File: config.mk
export PLATFORM = asap7
export DESIGN_NAME = rf_fifo_ctrl
export DESIGN_NICKNAME = d
export VERILOG_FILES = /design/src/rtl/rf_fifo_ctrl.sv
export SDC_FILE = /design/constraint.sdc
export NUM_CORES = 1
export LEC_CHECK = 0
export ABC_AREA = 0
export BUFFER_PORTS_ARGS = -buffer_cell BUFx2_ASAP7_75t_R
export CORE_UTILIZATION = 30
export CORNER = BC
export CTS_CLUSTER_SIZE = 14
export DETAILED_ROUTE_END_ITERATION = 12
export SYNTH_ARGS = -nofsm -noshare
export SYNTH_HDL_FRONTEND = slang
export SYNTH_SLANG_ARGS = --single-unit
File: constraint.sdc
# times in ps, capacitances in fF
create_clock -name i_clk -period 240 [get_ports i_clk]
set_clock_uncertainty 10 [all_clocks]
set_input_delay 24 -clock i_clk [delete_from_list [all_inputs] [get_ports i_clk]]
set_output_delay 24 -clock i_clk [all_outputs]
set_load 2 [all_outputs]
File: src/rtl/rf_fifo_ctrl.sv
// rf_fifo_ctrl: FIFO controller over an external 2-port register file with
// 1-cycle read latency, plus a 2-entry output queue that keeps pops at full rate.
//
// Ports:
//   i_clk        clock, rising edge
//   i_rst        synchronous active-high reset (has priority over i_flush)
//   i_flush      synchronous clear of all stored entries
//   i_wvalid     push request         o_wready   push accept
//   i_wdata      push data
//   o_rvalid     pop data valid       i_rready   pop accept
//   o_rdata      pop data (output queue head)
//   o_count      entries held (RF + read in flight + output queue)
//   o_rf_write   RF write strobe      o_rf_waddr / o_rf_wdata
//   o_rf_read    RF read strobe       o_rf_raddr / i_rf_rdata (next cycle)
module rf_fifo_ctrl #(
    parameter int wordWd = 12,
    parameter int DWd    = 32,
    parameter int AWd    = $clog2(wordWd)
) (
    input  logic                        i_clk,
    input  logic                        i_rst,
    input  logic                        i_flush,
    input  logic                        i_wvalid,
    output logic                        o_wready,
    input  logic [DWd-1:0]              i_wdata,
    output logic                        o_rvalid,
    input  logic                        i_rready,
    output logic [DWd-1:0]              o_rdata,
    output logic [$clog2(wordWd+3)-1:0] o_count,
    output logic                        o_rf_read,
    output logic                        o_rf_write,
    output logic [AWd-1:0]              o_rf_raddr,
    output logic [AWd-1:0]              o_rf_waddr,
    output logic [DWd-1:0]              o_rf_wdata,
    input  logic [DWd-1:0]              i_rf_rdata
);

    localparam int CntW = $clog2(wordWd + 3);
    localparam logic [AWd-1:0] LastAddr = AWd'(wordWd - 1);
    localparam logic [CntW-1:0] Depth = CntW'(wordWd);

    // RF bookkeeping
    logic [AWd-1:0]  wptr;
    logic [AWd-1:0]  rptr;
    logic [CntW-1:0] rf_cnt;
    logic            inflight;

    // output queue: head is what o_rdata shows, tail is the second slot
    logic [1:0]      oq_cnt;
    logic [DWd-1:0]  oq_head;
    logic [DWd-1:0]  oq_tail;

    logic            active;
    logic            push;
    logic            pop;
    logic            issue;
    logic            capture;
    logic [2:0]      oq_claim;
    logic [1:0]      oq_slot;

    function automatic logic [AWd-1:0] next_ptr(input logic [AWd-1:0] p);
        next_ptr = (p == LastAddr) ? '0 : p + AWd'(1);
    endfunction

    assign active   = !i_rst && !i_flush;

    // push side: only RF space counts, freed slots show up next cycle
    assign o_wready = (rf_cnt < Depth) && active;
    assign push     = i_wvalid && o_wready;

    // pop side
    assign o_rvalid = (oq_cnt != 2'd0) && !i_rst;
    assign pop      = o_rvalid && i_rready;

    // slots the queue will need once the in-flight read lands,
    // net of the pop happening this cycle
    assign oq_claim = 3'(oq_cnt) + 3'(inflight) - 3'(pop);

    // rf_cnt only counts entries written at an earlier edge, so a read
    // can never target the slot being written in the same cycle
    assign issue    = (rf_cnt != '0) && (oq_claim < 3'd2) && active;
    assign capture  = inflight;

    // where the returning word goes after this cycle's pop shifts the queue
    assign oq_slot  = oq_cnt - 2'(pop);

    assign o_rf_write = push;
    assign o_rf_waddr = wptr;
    assign o_rf_wdata = i_wdata;
    assign o_rf_read  = issue;
    assign o_rf_raddr = rptr;

    assign o_rdata  = oq_head;
    assign o_count  = rf_cnt + CntW'(inflight) + CntW'(oq_cnt);

    always_ff @(posedge i_clk) begin
        if (i_rst || i_flush) begin
            wptr     <= '0;
            rptr     <= '0;
            rf_cnt   <= '0;
            inflight <= 1'b0;
        end else begin
            if (push) begin
                wptr <= next_ptr(wptr);
            end
            if (issue) begin
                rptr <= next_ptr(rptr);
            end
            rf_cnt   <= rf_cnt + CntW'(push) - CntW'(issue);
            inflight <= issue;
        end
    end

    // a flush or reset drops whatever read data is returning this cycle
    always_ff @(posedge i_clk) begin
        if (i_rst || i_flush) begin
            oq_cnt  <= 2'd0;
            oq_head <= '0;
            oq_tail <= '0;
        end else begin
            oq_cnt <= oq_cnt + 2'(capture) - 2'(pop);
            if (pop) begin
                oq_head <= oq_tail;
            end
            if (capture && (oq_slot == 2'd0)) begin
                oq_head <= i_rf_rdata;
            end
            if (capture && (oq_slot == 2'd1)) begin
                oq_tail <= i_rf_rdata;
            end
        end
    end

endmodule
After elaboration in Yosys (flattened, before gate mapping) --
Cells that the tools add are included.
Operators by class: equality and inequality tests 3, mux-type cells 4, magnitude comparators 2, reduce and logical (&&, ||, !) cells 16, add/sub/neg operators 11
Operators by type and width (count):
- $mux 32 | 2
- $logic_and 1x1->1 | 9
- $add 4x1->4 | 2
- $add 4x1->4 const B | 2
- $eq 4x4->1 const B | 2
- $mux 4 | 2
- $add 4x2->4 | 1
- $lt 4x4->1 const B | 1
- $reduce_bool 2->1 | 2
- $reduce_bool 4->1 | 1
- $sub 2x1->2 | 2
- $sub 4x1->4 | 1
- $add 2x1->3 | 1
- $lt 3x2->1 const B | 1
- $sub 3x1->3 | 1
- $add 2x1->2 | 1
- $eq 2x1->1 const B | 1
- $logic_not 1->1 | 2
- $logic_not 2->1 | 1
- $logic_or 1x1->1 | 1
Storage, ports and cells: bits of input ports 69, register bits 79

Logic depth before layout (Yosys ltp) --
Gate-level depths: netlist (run 1).
depth in word-level cells 8, depth in mapped cells 11

Least setup slack after synthesis (run 1) --
OpenSTA, ideal clock, no wires.
kind flip-flop to flip-flop, from register oq_cnt[1], to register rf_cnt[2], period minus slack after synthesis 263.8 ps, cell stages (with the launch flop) 11, setup time 15.0 ps, arrival time 238.8 ps, buffers on the path 1, path slack -23.8 ps, path through DFFHQNx1 OA21x2 AO31x2 OA211x2 BUFx3 XNOR2x2 NAND2x1 FAx1 XNOR2x2 XNOR2x2 AND2x2
On the way: longest elaborated chain between the ends 8
RTL lines:
- start: declaration | RTL line 49 | logic [1:0] oq_cnt;
- start signal: assignment | RTL line 121 | oq_cnt <= oq_cnt + 2'(capture) - 2'(pop);
- parallel branches: the longest is 3 deep, another holds $add 2x1->3
- $sub 3x1->3 * | RTL line 77 | assign oq_claim = 3'(oq_cnt) + 3'(inflight) - 3'(pop);
- $lt 3x2->1 * | RTL line 81 | assign issue = (rf_cnt != '0) && (oq_claim < 3'd2) && active;
- $logic_and 1x1->1 * (2 in a row) | RTL line 81
- net o_rf_read | RTL line 30 | output logic o_rf_read,
- $sub 4x1->4 * | RTL line 109 | rf_cnt <= rf_cnt + CntW'(push) - CntW'(issue);
- end signal: assignment | RTL line 109
- end: declaration | RTL line 45 | logic [CntW-1:0] rf_cnt;
Mark *: on every way through the listed nets, which the timed path passes. A chain may end at the register's enable or synchronous reset.

Worst setup path after layout (run 1) --
from register oq_cnt[0], to output port o_count[3]
On the way: longest elaborated chain between the ends 1
RTL lines:
- $add 4x2->4 | RTL line 94 | assign o_count = rf_cnt + CntW'(inflight) + CntW'(oq_cnt);
- end: declaration | RTL line 29 | output logic [$clog2(wordWd+3)-1:0] o_count,
Every way passes these cells.

==> results of run 1 <==
layout make-up:
cell class                      instances  area (sq um)  area share [%]
Multi-Input combinational cell        263         28.69           39.09
Sequential cell                        79         23.05           31.41
Timing Repair Buffer                  187         14.65           19.96
Tap cell                              102         2.974           4.052
Inverter                               53         2.406           3.278
Clock buffer                           14         1.443           1.967
Clock inverter                          2        0.1750          0.2384
placed cells by master, fill, tap and decap left out, types with 2 or more instances in the layout:
master and instances:
NAND2x1 35, BUFx6f 5, BUFx3 30, OR3x1 3, BUFx2 154, AO21x1 37, OA211x2 37, FAx1 3
INVx1 49, OA21x2 7, BUFx4 10, INVx2 3, DFFHQNx1 78, OR4x1 2, AOI211x1 32, AND4x1 3
AND3x1 7, AND2x2 71, XNOR2x2 9, NOR2x1 7, AND2x4 2
per-layer routing:
layer	GRT usage [%]	vias to the layer above
M6	0.07294	0
M5	2.516	6
M1	-	1735
M2	11.89	2249
M4	1.822	105
M3	11.22	161
M7	0	-
registers in the layout (all words and copies together), names as in the netlist:
signal and count:
o_rdata 32, capture 1, oq_tail 32, o_rf_raddr 4, oq_cnt 2, rf_cnt 4
o_rf_waddr 4
path summary, 6_finish.rpt:
check	cells after the start	slack, ps	start	end
worst max-delay path	8	-8	oq_cnt[0]$_SDFF_PP0_	o_count[3]
worst min-delay path	4	2	i_flush	o_rf_raddr[1]$_SDFFE_PP0P_
worst max register to register	10	-8	capture$_SDFF_PP0_	rf_cnt[2]$_SDFF_PP0_
worst min register to register	3	42	o_rf_raddr[1]$_SDFFE_PP0P_	o_rf_raddr[1]$_SDFFE_PP0P_
worst max-delay path: stages (launching register included):
cell and delay, ps:
DFFHQNx1 46, BUFx6f 17, INVx4 5, FAx1 15
INVx1 12, FAx1 24, NOR2x1 13, XNOR2x2 22
BUFx3 13
power breakdown:
| group | total, mW | switching, mW | internal, mW |
|---|---|---|---|
| Combinational | 0.0801 | 0.0344 | 0.0456 |
| Clock | 0.321 | 0.177 | 0.144 |
| Sequential | 0.497 | 0.00104 | 0.496 |
through the flow:
step	cell area (sq um)	utilization (%)	total power [mW]	TNS, ps	worst slack, ps
final	73.40	37.96	0.8981	-20.14	-8.192
after global routing	73.40	37.96	0.9232	-53.95	-17.10
after CTS	72.30	37.40	0.9025	-34.50	-17.41
after detailed placement	65.45	33.85	0.5708	0	1.561
after global placement	65.45	33.85	0.5705	0	3.937
after floorplan	59.57	-	0.5651	-18.56	-18.56
what timing repair did:
action / in CTS / in global routing
setup buffers: 5 / 3
hold buffers: 65 / 3
resized for setup: 7 / 6
cloned: 0 / 3
hold endpoints to repair: 67 / 3
endpoints found under the setup margin: 3 / 23
pin swaps: 6 / 12
cells by family after synthesis:
kind of cell	count (synthesis)	share of synthesized area, %
adder cells (fa/ha/maj)	3	1.029
AO/OA/AOI/OAI	116	24.23
AND/OR/NAND/NOR	133	19.80
XOR/XNOR	10	2.695
flip-flops	79	38.72
buffers and inverters	119	13.53
==> results.md, run 1 <==
* Outcome: finished with violations
* Failing checks: negative setup slack
* CP max FO at 3
* Total gr overflow at 0
* Startpoint types: flop
* Latest clock arrival within the worst-skew pair at 49 ps
* Placer Congestion at 0.5268
* Port buffer count at 84
* Routed Antenna Nets at 0
* Die Height at 16.08 um
* Max-slew headroom at 55.67%
* Via/cell ratio at 6.080
* Final Hold Fails at 0
* CP Capture Type: output pin
* # DRC at 0
* Max Cap Viol at 0
* Tcrit/Tclk final at 103.4%
* CTS tree: built
* Core ar. at 193.3 sq um
* FP Rows at 51
* Ratio of cells with drive above 1 in the final layout at 56.69%
* I/O Pins at 149
* DR WL M4 at 65 um
* Pin count of the biggest net entering global routing at 78
* Fmax at 4029 MHz
* Via count at 4256
* Final WS setup at -8.192 ps
* Seq cells post-synth at 79
* Starting density of the core at 30.78%
* Kind of critical path: flop to output pin
* WL M2 at 506 um
* Most frequent cell after synthesis: DFFHQNx1
* Post-DP HPWL at 786.9 um
* Crit path DAT at 214 ps
* Die Area at 258.7 sq um
* Clock Pin Slew Worst Setup and Hold Paths at 17 ps
* CP required at 206 ps
* Final wirelength at 1.197 mm
* Tmin final at 248.2 ps
* Die width at 16.08 um
* Fin cells at 700
* Final-stage net count at 665
* Synthesis-to-finish area growth at 23.35%
* Post-synth net total at 532
* YS warnings at 1
* Setup violators final at 3
* Number of library cell types mapped by synthesis at 27
* Predominant post-synthesis flop cell: DFFHQNx1
* RSZ-0062 raised after global routing: true
* Gate count of the mapped netlist at 460
* Pins Over Slew Limit at 0
* PD cells at 12240 mW/mm^2
* Synthesized area at 59.50 sq um
* Avg Inst Size Synth at 0.1294 sq um
* Max H-tree Level at 3
* Cts bufs inserted at 9
* Placed insts at 606
* Layout fillers at 932
* Leakage at 51.20 nW
* Sequential area share after synthesis at 38.72%
* Clk buf depth at 2
* WHS at 1.941 ps
* Peak VDD IR at 2.585 mV
* Top-area cell type share of the netlist area at 38.72%
* Vias in the first global route at 4295
* Cell taking the most area after synthesis: DFFHQNx1
* Ranking of synthesized cells by area: DFFHQNx1 (39%), AND2x2 (11%), AOI211x1 (9.4%)
* Min-Delay Path Class: primary input to flop
* DR iter-0 viols at 82
* Ranking of synthesized cells by instance count: DFFHQNx1 (79), AND2x2 (73), BUFx2 (54), INVx1 (51)
* Drt wl/cell at 1.710 um
* M3 Wirelength at 566 um
* Post-synth ARST share at 0%
* GR Util All Layers at 5.636%
* Inserted Diodes at 0
* Initial DRT Pass Iterations at 4
* CTS sink count at 79
* Clock tree root buffer cell: BUFx4
* Worst slew pin tran at 141.9 ps
* First-pass GRT wire length at 1.922 mm
No activity file was read; power rests on OpenSTA's default activity.
==> run 2, diff against run 1 <==
--- a/config.mk
+++ b/config.mk
@@ -11,6 +11,7 @@
 export CORNER = BC
 export CTS_CLUSTER_SIZE = 14
 export DETAILED_ROUTE_END_ITERATION = 12
+export PLACE_DENSITY = 0.66
 export SYNTH_ARGS = -nofsm -noshare
 export SYNTH_HDL_FRONTEND = slang
 export SYNTH_SLANG_ARGS = --single-unit
==> run 2 against run 1 <==
  * The run still ends with negative setup slack unresolved
  * Cell area decreased by 0.12%
  * Register-to-register slack about the same
  * Combinational power increased by 2%
  * Global-route usage increased by 0.20 points
  * Sequential power about the same
  * Cell count decreased by 0.14%
  * Critical endpoint is now rf_cnt[2]$_SDFF_PP0_
  * Largest cell class unchanged
==> results.md, run 2 (synthesis gave the netlist of run 1 again) <==
* Clock power share at 39.3% (+3.6 points)
* FP Rows at 51 (unchanged)
* Final wirelength at 1.199 mm (+0.17%)
* Total gr overflow at 0 (unchanged)
* CP most frequent cell: XNOR2x2
* Via/cell ratio at 6.089 (+0.14%)
* Cts bufs inserted at 9 (unchanged)
* # DRC at 0 (unchanged)
* Clock Pin Slew Worst Setup and Hold Paths at 18 ps (about the same)
* Slowest-stage cell, CP: DFFHQNx1
* Pwr Total at 0.9536 mW (+6.2%)
* Startpoint types: flop
* Clk buf depth at 2 (unchanged)
* CTS tree: built
* Port buffer count at 84 (unchanged)
* M3 GRT Util at 11.48% (+0.27 points)
* M2 Track Usage GR at 11.78% (-0.11 points)
* Crit Reg-Reg Startpoint: oq_cnt[0]$_SDFF_PP0_
* Fin cells at 699 (-0.14%)
* Routed Antenna Nets at 0 (unchanged)
* CP max FO at 4 (+1)
* Hold Crit Start: i_rf_rdata[5]
* Clock tree root buffer cell: BUFx4
* Most common cell after layout, fill and taps aside: BUFx2
* Final-stage net count at 665 (unchanged)
* Outcome: finished with violations
* PD cells at 13010 mW/mm^2 (+6.3%)
* Die Height at 16.08 um (unchanged)
* CP max stage delay at 42 ps (-4 ps)
* Internal power at 0.7436 mW (+8.4%)
* Grt peak-use layer: M2
* CP cell instances: BUFx3 -> OA21x2 -> AO31x2 -> OA211x2 -> XNOR2x2 -> NAND2x1 -> FAx1 -> XNOR2x2 -> XNOR2x2 -> AND2x2
* CTS sink count at 79 (unchanged)
* DR iter-0 viols at 89 (+8.5%)
* Core ar. at 193.3 sq um (unchanged)
* Max H-tree Level at 3 (unchanged)
* First-pass GRT wire length at 1.985 mm (+3.3%)
* Reg2Reg Depth at 10 (unchanged)
* Synthesis-to-finish area growth at 23.20%
* Die Area at 258.7 sq um (unchanged)
* Max-slew headroom at 50.24% (-5.4 points)
* Drt wl/cell at 1.715 um (+0.31%)
* Die width at 16.08 um (unchanged)
* Peak VDD IR at 3.671 mV (+42%)
* Setup TNS at -17.64 ps (+2.495 ps)
* Switching power at 0.2099 mW (-1.0%)
* Setup violators final at 3 (unchanged)
* Placed insts at 602 (-0.66%)
* Initial DRT Pass Iterations at 4 (unchanged)
* I/O Pins at 149 (unchanged)
* Kind of critical path: flop to flop
* Tmin final at 248.8 ps (+0.6295 ps)
* Worst path buffer plus inverter count at 1 (-3)
* Most frequent cells in the layout: BUFx2 (157), DFFHQNx1 (78), AND2x2 (73)
* Vias in the first global route at 4396 (+2.4%)
* Leakage at 50.31 nW (-1.7%)
* Final Cell Area at 73.31 sq um (-0.12%)
* Logic pwr share at 8.6% (-0.3 points)
* CP required at 270 ps (+64 ps)
* Pins Over Slew Limit at 0 (unchanged)
* Min-Delay Path Class: primary input to flop
* Ratio of cells with drive above 1 in the final layout at 56.62% (-0.073 points)
* Max Cap Viol at 0 (unchanged)
* Tcrit/Tclk final at 103.7% (+0.26 points)
* Worst slew pin tran at 159.2 ps (+17.35 ps)
* Worst R2R End: rf_cnt[2]$_SDFF_PP0_
* Worst Hold Path EP: o_rdata[5]$_SDFFE_PP0P_
* Crit path max-delay family: XOR/XNOR gates
* Placer Congestion at 0.5215 (-1.0%)
* Starting density of the core at 30.78% (unchanged)
* CP Capture Type: flop
* Hold depth at 4 (unchanged)
* Fmax at 4019 MHz (-0.25%)
* Reg power frac at 52.2% (-3.2 points)
* R2R Setup Slk at -9 ps (about the same)
* RSZ-0062 raised after global routing: true
* Crit path DAT at 279 ps (+65 ps)
* Final Hold Fails at 0 (unchanged)
* Post-DP HPWL at 803.3 um (+2.1%)
* Layout fillers at 927 (-0.54%)
* Latest clock arrival within the worst-skew pair at 48 ps (about the same)
* Pin count of the biggest net entering global routing at 78 (unchanged)
* Net Sw Frac at 22.02% (-1.6 points)
* Inserted Diodes at 0 (unchanged)
* GR Util All Layers at 5.837% (+0.20 points)
* Final WS setup at -8.821 ps (-0.6295 ps)
* Failing checks: negative setup slack
* WHS at 2.925 ps (+0.9845 ps)
* M4 GRT Util at 2.696% (+0.87 points)
* Via count at 4256 (unchanged)
* Placed cell area at 65.10 sq um (-0.53%)
[run 2: cell count changes in the layout (fill, tap and decap cells not counted), moves of 2 or more]
| cell | before | now |
|---|---|---|
| AND2x2 | 71 | 73 |
| BUFx2 | 154 | 157 |
| AND2x4 | 2 | 0 |
| BUFx4f | 0 | 2 |
| BUFx3 | 30 | 27 |
[run 2: worst max-delay path by stage]
stage | cells past startpoint | end | slack [ps] | startpoint
global placement | 10 | rf_cnt[2]$_SDFF_PP0_ | 3 | i_rst
floorplan | 11 | rf_cnt[2]$_SDFF_PP0_ | -19 | rf_cnt[2]$_SDFF_PP0_
CTS | 8 | o_count[3] | -15 | oq_cnt[0]$_SDFF_PP0_
global route | 8 | o_count[3] | -16 | capture$_SDFF_PP0_
finish | 10 | rf_cnt[2]$_SDFF_PP0_ | -9 | oq_cnt[0]$_SDFF_PP0_
detailed placement | 9 | rf_cnt[2]$_SDFF_PP0_ | -1 | capture$_SDFF_PP0_
[run 2: worst min-delay path, cell delays in order]
cell and delay (ps):
BUFx2 10, BUFx2 13, AO21x1 14, AND2x2 13
[run 2: final cells by class]
class	count	area, sq um	area share, %
clock buffers	14	1.895	2.586
clock inverters	1	0.07290	0.09944
well taps	102	2.974	4.057
flip-flops and latches	79	23.05	31.44
repair buffers	188	14.46	19.73
inverters	53	2.420	3.302
multi-input cells	262	28.43	38.78
[run 2: layer usage]
| layer | vias to the layer above | routed length, um |
|---|---|---|
| M1 | 1732 | - |
| M2 | 2206 | 463 |
| M3 | 190 | 562 |
| M4 | 118 | 99 |
| M5 | 10 | 72 |
| M6 | 0 | 1 |
| M7 | - | 0 |
[run 2: through the flow]
stage          setup slack [ps]  utilization, %
2_1_floorplan            -18.56               -
3_3_place_gp              3.057           33.67
3_5_place_dp             -1.458           33.67
4_1_cts                  -15.28           37.59
5_1_grt                  -15.60           37.92
6_report                 -8.821           37.92
[run 2: repair_timing]
| item | 4_1_cts | 5_1_grt |
|---|---|---|
| hold buffers | 68 | 7 |
| gates resized for setup | 6 | 2 |
| endpoints found under the hold margin | 67 | 7 |
| setup buffers | 6 | 1 |
| setup endpoints to repair | 3 | 5 |
| pin swaps | 5 | 4 |
[run 2: power by group through the flow]
stage	Sequential, mW	Combinational [mW]	Clock, mW
after floorplan	0.517	0.0486	0
after global placement	0.516	0.0534	0
after detailed placement	0.516	0.0541	0
after CTS	0.497	0.0795	0.382
after global routing	0.497	0.0859	0.393
final	0.497	0.0818	0.374
==> run 3, diff against run 2 <==
--- a/config.mk
+++ b/config.mk
@@ -6,12 +6,14 @@
 export NUM_CORES = 1
 export LEC_CHECK = 0
 export ABC_AREA = 0
-export BUFFER_PORTS_ARGS = -buffer_cell BUFx2_ASAP7_75t_R
+export BUFFER_PORTS_ARGS = -buffer_cell BUFx4_ASAP7_75t_R
+export CELL_PAD_IN_SITES_DETAIL_PLACEMENT = 1
+export CELL_PAD_IN_SITES_GLOBAL_PLACEMENT = 1
 export CORE_UTILIZATION = 30
 export CORNER = BC
 export CTS_CLUSTER_SIZE = 14
 export DETAILED_ROUTE_END_ITERATION = 12
-export PLACE_DENSITY = 0.66
+export PLACE_DENSITY = 0.78
 export SYNTH_ARGS = -nofsm -noshare
 export SYNTH_HDL_FRONTEND = slang
 export SYNTH_SLANG_ARGS = --single-unit
==> run 3 against run 2 <==
  * The flow still finishes with violations (negative setup slack)
  * Routed wire length up 4.7%
  * Register-to-register slack is essentially flat
  * Sequential power hardly changed
  * Sequential share of layout area shrank 1.1 points
  * Die area unchanged
  * First-iteration DRC count rose by 27%
  * Fmax decreased by 0.54%
  * Via count fell by 1.5%
  * Utilization up 1.4 points
  * Power is 6.3% higher
  * Critical path depth unchanged
  * Cell count is 1.1% lower
==> results.md, run 3 (synthesis gave the netlist of run 1 again) <==
* Outcome: finished with violations
* Failing checks: negative setup slack
* Die width at 16.08 um (unchanged)
* Clock power share at 42.3% (+3.0 points)
* Final WS setup at -10.17 ps (-1.345 ps)
* DR iter-0 viols at 113 (+27%)
* Inserted Diodes at 0 (unchanged)
* Ratio of cells with drive above 1 in the final layout at 56.37% (-0.25 points)
* Crit path DAT at 281 ps (about the same)
* CTS sink count at 79 (unchanged)
* CP max FO at 2 (-2)
* Synthesis-to-finish area growth at 27.66%
* Startpoint types: flop
* Crit path max-delay family: XOR/XNOR gates
* Net Sw Frac at 21.69% (-0.32 points)
* Placer Congestion at 0.5134 (-1.6%)
* WHS at 3.384 ps (+0.4586 ps)
* Clock Pin Slew Worst Setup and Hold Paths at 19 ps (about the same)
* Reg power frac at 49.0% (-3.2 points)
* Die Area at 258.7 sq um (unchanged)
* Pwr Total at 1.014 mW (+6.3%)
* FP Rows at 51 (unchanged)
* First-pass GRT wire length at 2.025 mm (+2.0%)
* Port buffer count at 84 (unchanged)
* Max Cap Viol at 0 (unchanged)
* Min-Delay Path Class: primary input to flop
* Max-slew headroom at 71.85% (+22 points)
* Pin count of the biggest net entering global routing at 41 (-47%)
* RSZ-0062 raised after global routing: true
* Starting density of the core at 30.78% (unchanged)
* CP most frequent cell: XNOR2x2
* Via/cell ratio at 6.068 (-0.34%)
* CP max stage delay at 43 ps (about the same)
* CTS tree: built
* Routed Antenna Nets at 0 (unchanged)
* Clock tree root buffer cell: BUFx4
* Final wirelength at 1.255 mm (+4.7%)
* GR Util All Layers at 5.990% (+0.15 points)
* Tcrit/Tclk final at 104.2% (+0.56 points)
* Cts bufs inserted at 9 (unchanged)
* Post-DP HPWL at 867 um (+7.9%)
* Core ar. at 193.3 sq um (unchanged)
* Setup violators final at 4 (+1)
* Drt wl/cell at 1.816 um (+5.9%)
* Worst path buffer plus inverter count at 1 (unchanged)
* Worst slew pin tran at 90.08 ps (-69.14 ps)
* Tmin final at 250.2 ps (+1.345 ps)
* Max H-tree Level at 3 (unchanged)
* Internal power at 0.7940 mW (+6.8%)
* Vias in the first global route at 4291 (-2.4%)
* Via count at 4193 (-1.5%)
* CP cell instances: BUFx3 -> OA21x2 -> AO31x2 -> OA211x2 -> XNOR2x2 -> NAND2x2 -> FAx1 -> XNOR2x2 -> XNOR2x2 -> AND2x2
* Most common cell after layout, fill and taps aside: BUFx4
* Most frequent cells in the layout: BUFx4 (89), DFFHQNx1 (78), AND2x2 (73)
* Initial DRT Pass Iterations at 3 (-1)
* Final-stage net count at 656 (-1.4%)
* Latest clock arrival within the worst-skew pair at 47 ps (about the same)
* Slowest-stage cell, CP: DFFHQNx1
* Total gr overflow at 0 (unchanged)
* # DRC at 0 (unchanged)
* Kind of critical path: flop to flop
* M2 Track Usage GR at 12.06% (+0.28 points)
* Switching power at 0.2200 mW (+4.8%)
* M4 GRT Util at 2.711% (+0.015 points)
* Clk buf depth at 2 (unchanged)
* Final Hold Fails at 0 (unchanged)
* Die Height at 16.08 um (unchanged)
* Logic pwr share at 8.7% (about the same)
* PD cells at 13350 mW/mm^2 (+2.6%)
* CP Capture Type: flop
* Leakage at 54.22 nW (+7.8%)
* Peak VDD IR at 5.142 mV (+40%)
* Fmax at 3997 MHz (-0.54%)
* M3 GRT Util at 12.45% (+0.97 points)
* Grt peak-use layer: M3
* CP required at 271 ps (about the same)
* I/O Pins at 149 (unchanged)
* Pins Over Slew Limit at 0 (unchanged)
## run 3: cell types whose count changed in the layout (fill, tap and decap cells not counted), moves of 2 or more
cell    before  now
BUFx3       27   25
BUFx2      157   64
BUFx4        9   89
BUFx6f       5   10
## run 3: stage by stage
step | TNS (ps) | worst slack [ps] | cell area (sq um) | instances | utilization [%]
2_1_floorplan | -18.56 | -18.56 | 59.57 | 460 | -
5_1_grt | -75.90 | -20.10 | 75.96 | 691 | 39.29
6_report | -22.70 | -10.17 | 75.96 | 691 | 39.29
3_3_place_gp | -0.03426 | -0.03426 | 67.78 | 604 | 35.06
3_5_place_dp | -2.445 | -2.445 | 67.78 | 604 | 35.06
4_1_cts | -49.50 | -19.11 | 74.08 | 668 | 38.32
## run 3: final cells by class
type                       count  area (sq um)
multi-input combinational    262         28.61
clock buffer                  14         2.172
sequential                    79         23.05
timing repair buffer         179         16.56
fill                        1146         117.4
tap                          102         2.974
clock inverter                 2        0.1750
inverter                      53         2.420
## run 3: power by group through the flow
stage          Combinational [mW]  Sequential (mW)  Clock, mW
2_1_floorplan              0.0486            0.517          0
3_3_place_gp               0.0638            0.516          0
3_5_place_dp               0.0645            0.517          0
4_1_cts                    0.0807            0.497      0.438
5_1_grt                    0.0925            0.496      0.452
6_report                   0.0885            0.497      0.429
## run 3: routing by layer
layer  vias up  wire (um)
M7           -          0
M6           0          0
M5           2         53
M4         115         81
M3         150        628
M2        2211        491
M1        1715          -
## run 3: worst reg2reg max path: stages (launching register included)
cell and delay (ps):
DFFHQNx1 43, BUFx3 18, OA21x2 17, AO31x2 15, OA211x2 24, XNOR2x2 25
NAND2x2 8, FAx1 20, XNOR2x2 30, XNOR2x2 20, AND2x2 14
## run 3: path summary, 6_finish.rpt
| check | startpoint | end | slack [ps] | depth (start not counted) |
|---|---|---|---|---|
| setup reg to reg | oq_cnt[0]$_SDFF_PP0_ | rf_cnt[2]$_SDFF_PP0_ | -10 | 10 |
| hold / removal | i_flush | o_rf_raddr[1]$_SDFFE_PP0P_ | 3 | 4 |
| setup / recovery | oq_cnt[0]$_SDFF_PP0_ | rf_cnt[2]$_SDFF_PP0_ | -10 | 10 |
| hold reg to reg | o_rf_raddr[1]$_SDFFE_PP0P_ | o_rf_raddr[1]$_SDFFE_PP0P_ | 43 | 3 |
## run 3: timing repair
action / 4_1_cts / 5_1_grt
gates resized for setup: 14 / 4
endpoints found under the hold margin: 67 / 23
setup buffers: 9 / 0
pin swaps: 7 / 12
setup endpoints to repair: 4 / 9
hold buffers: 39 / 23
gates cloned: 0 / 0
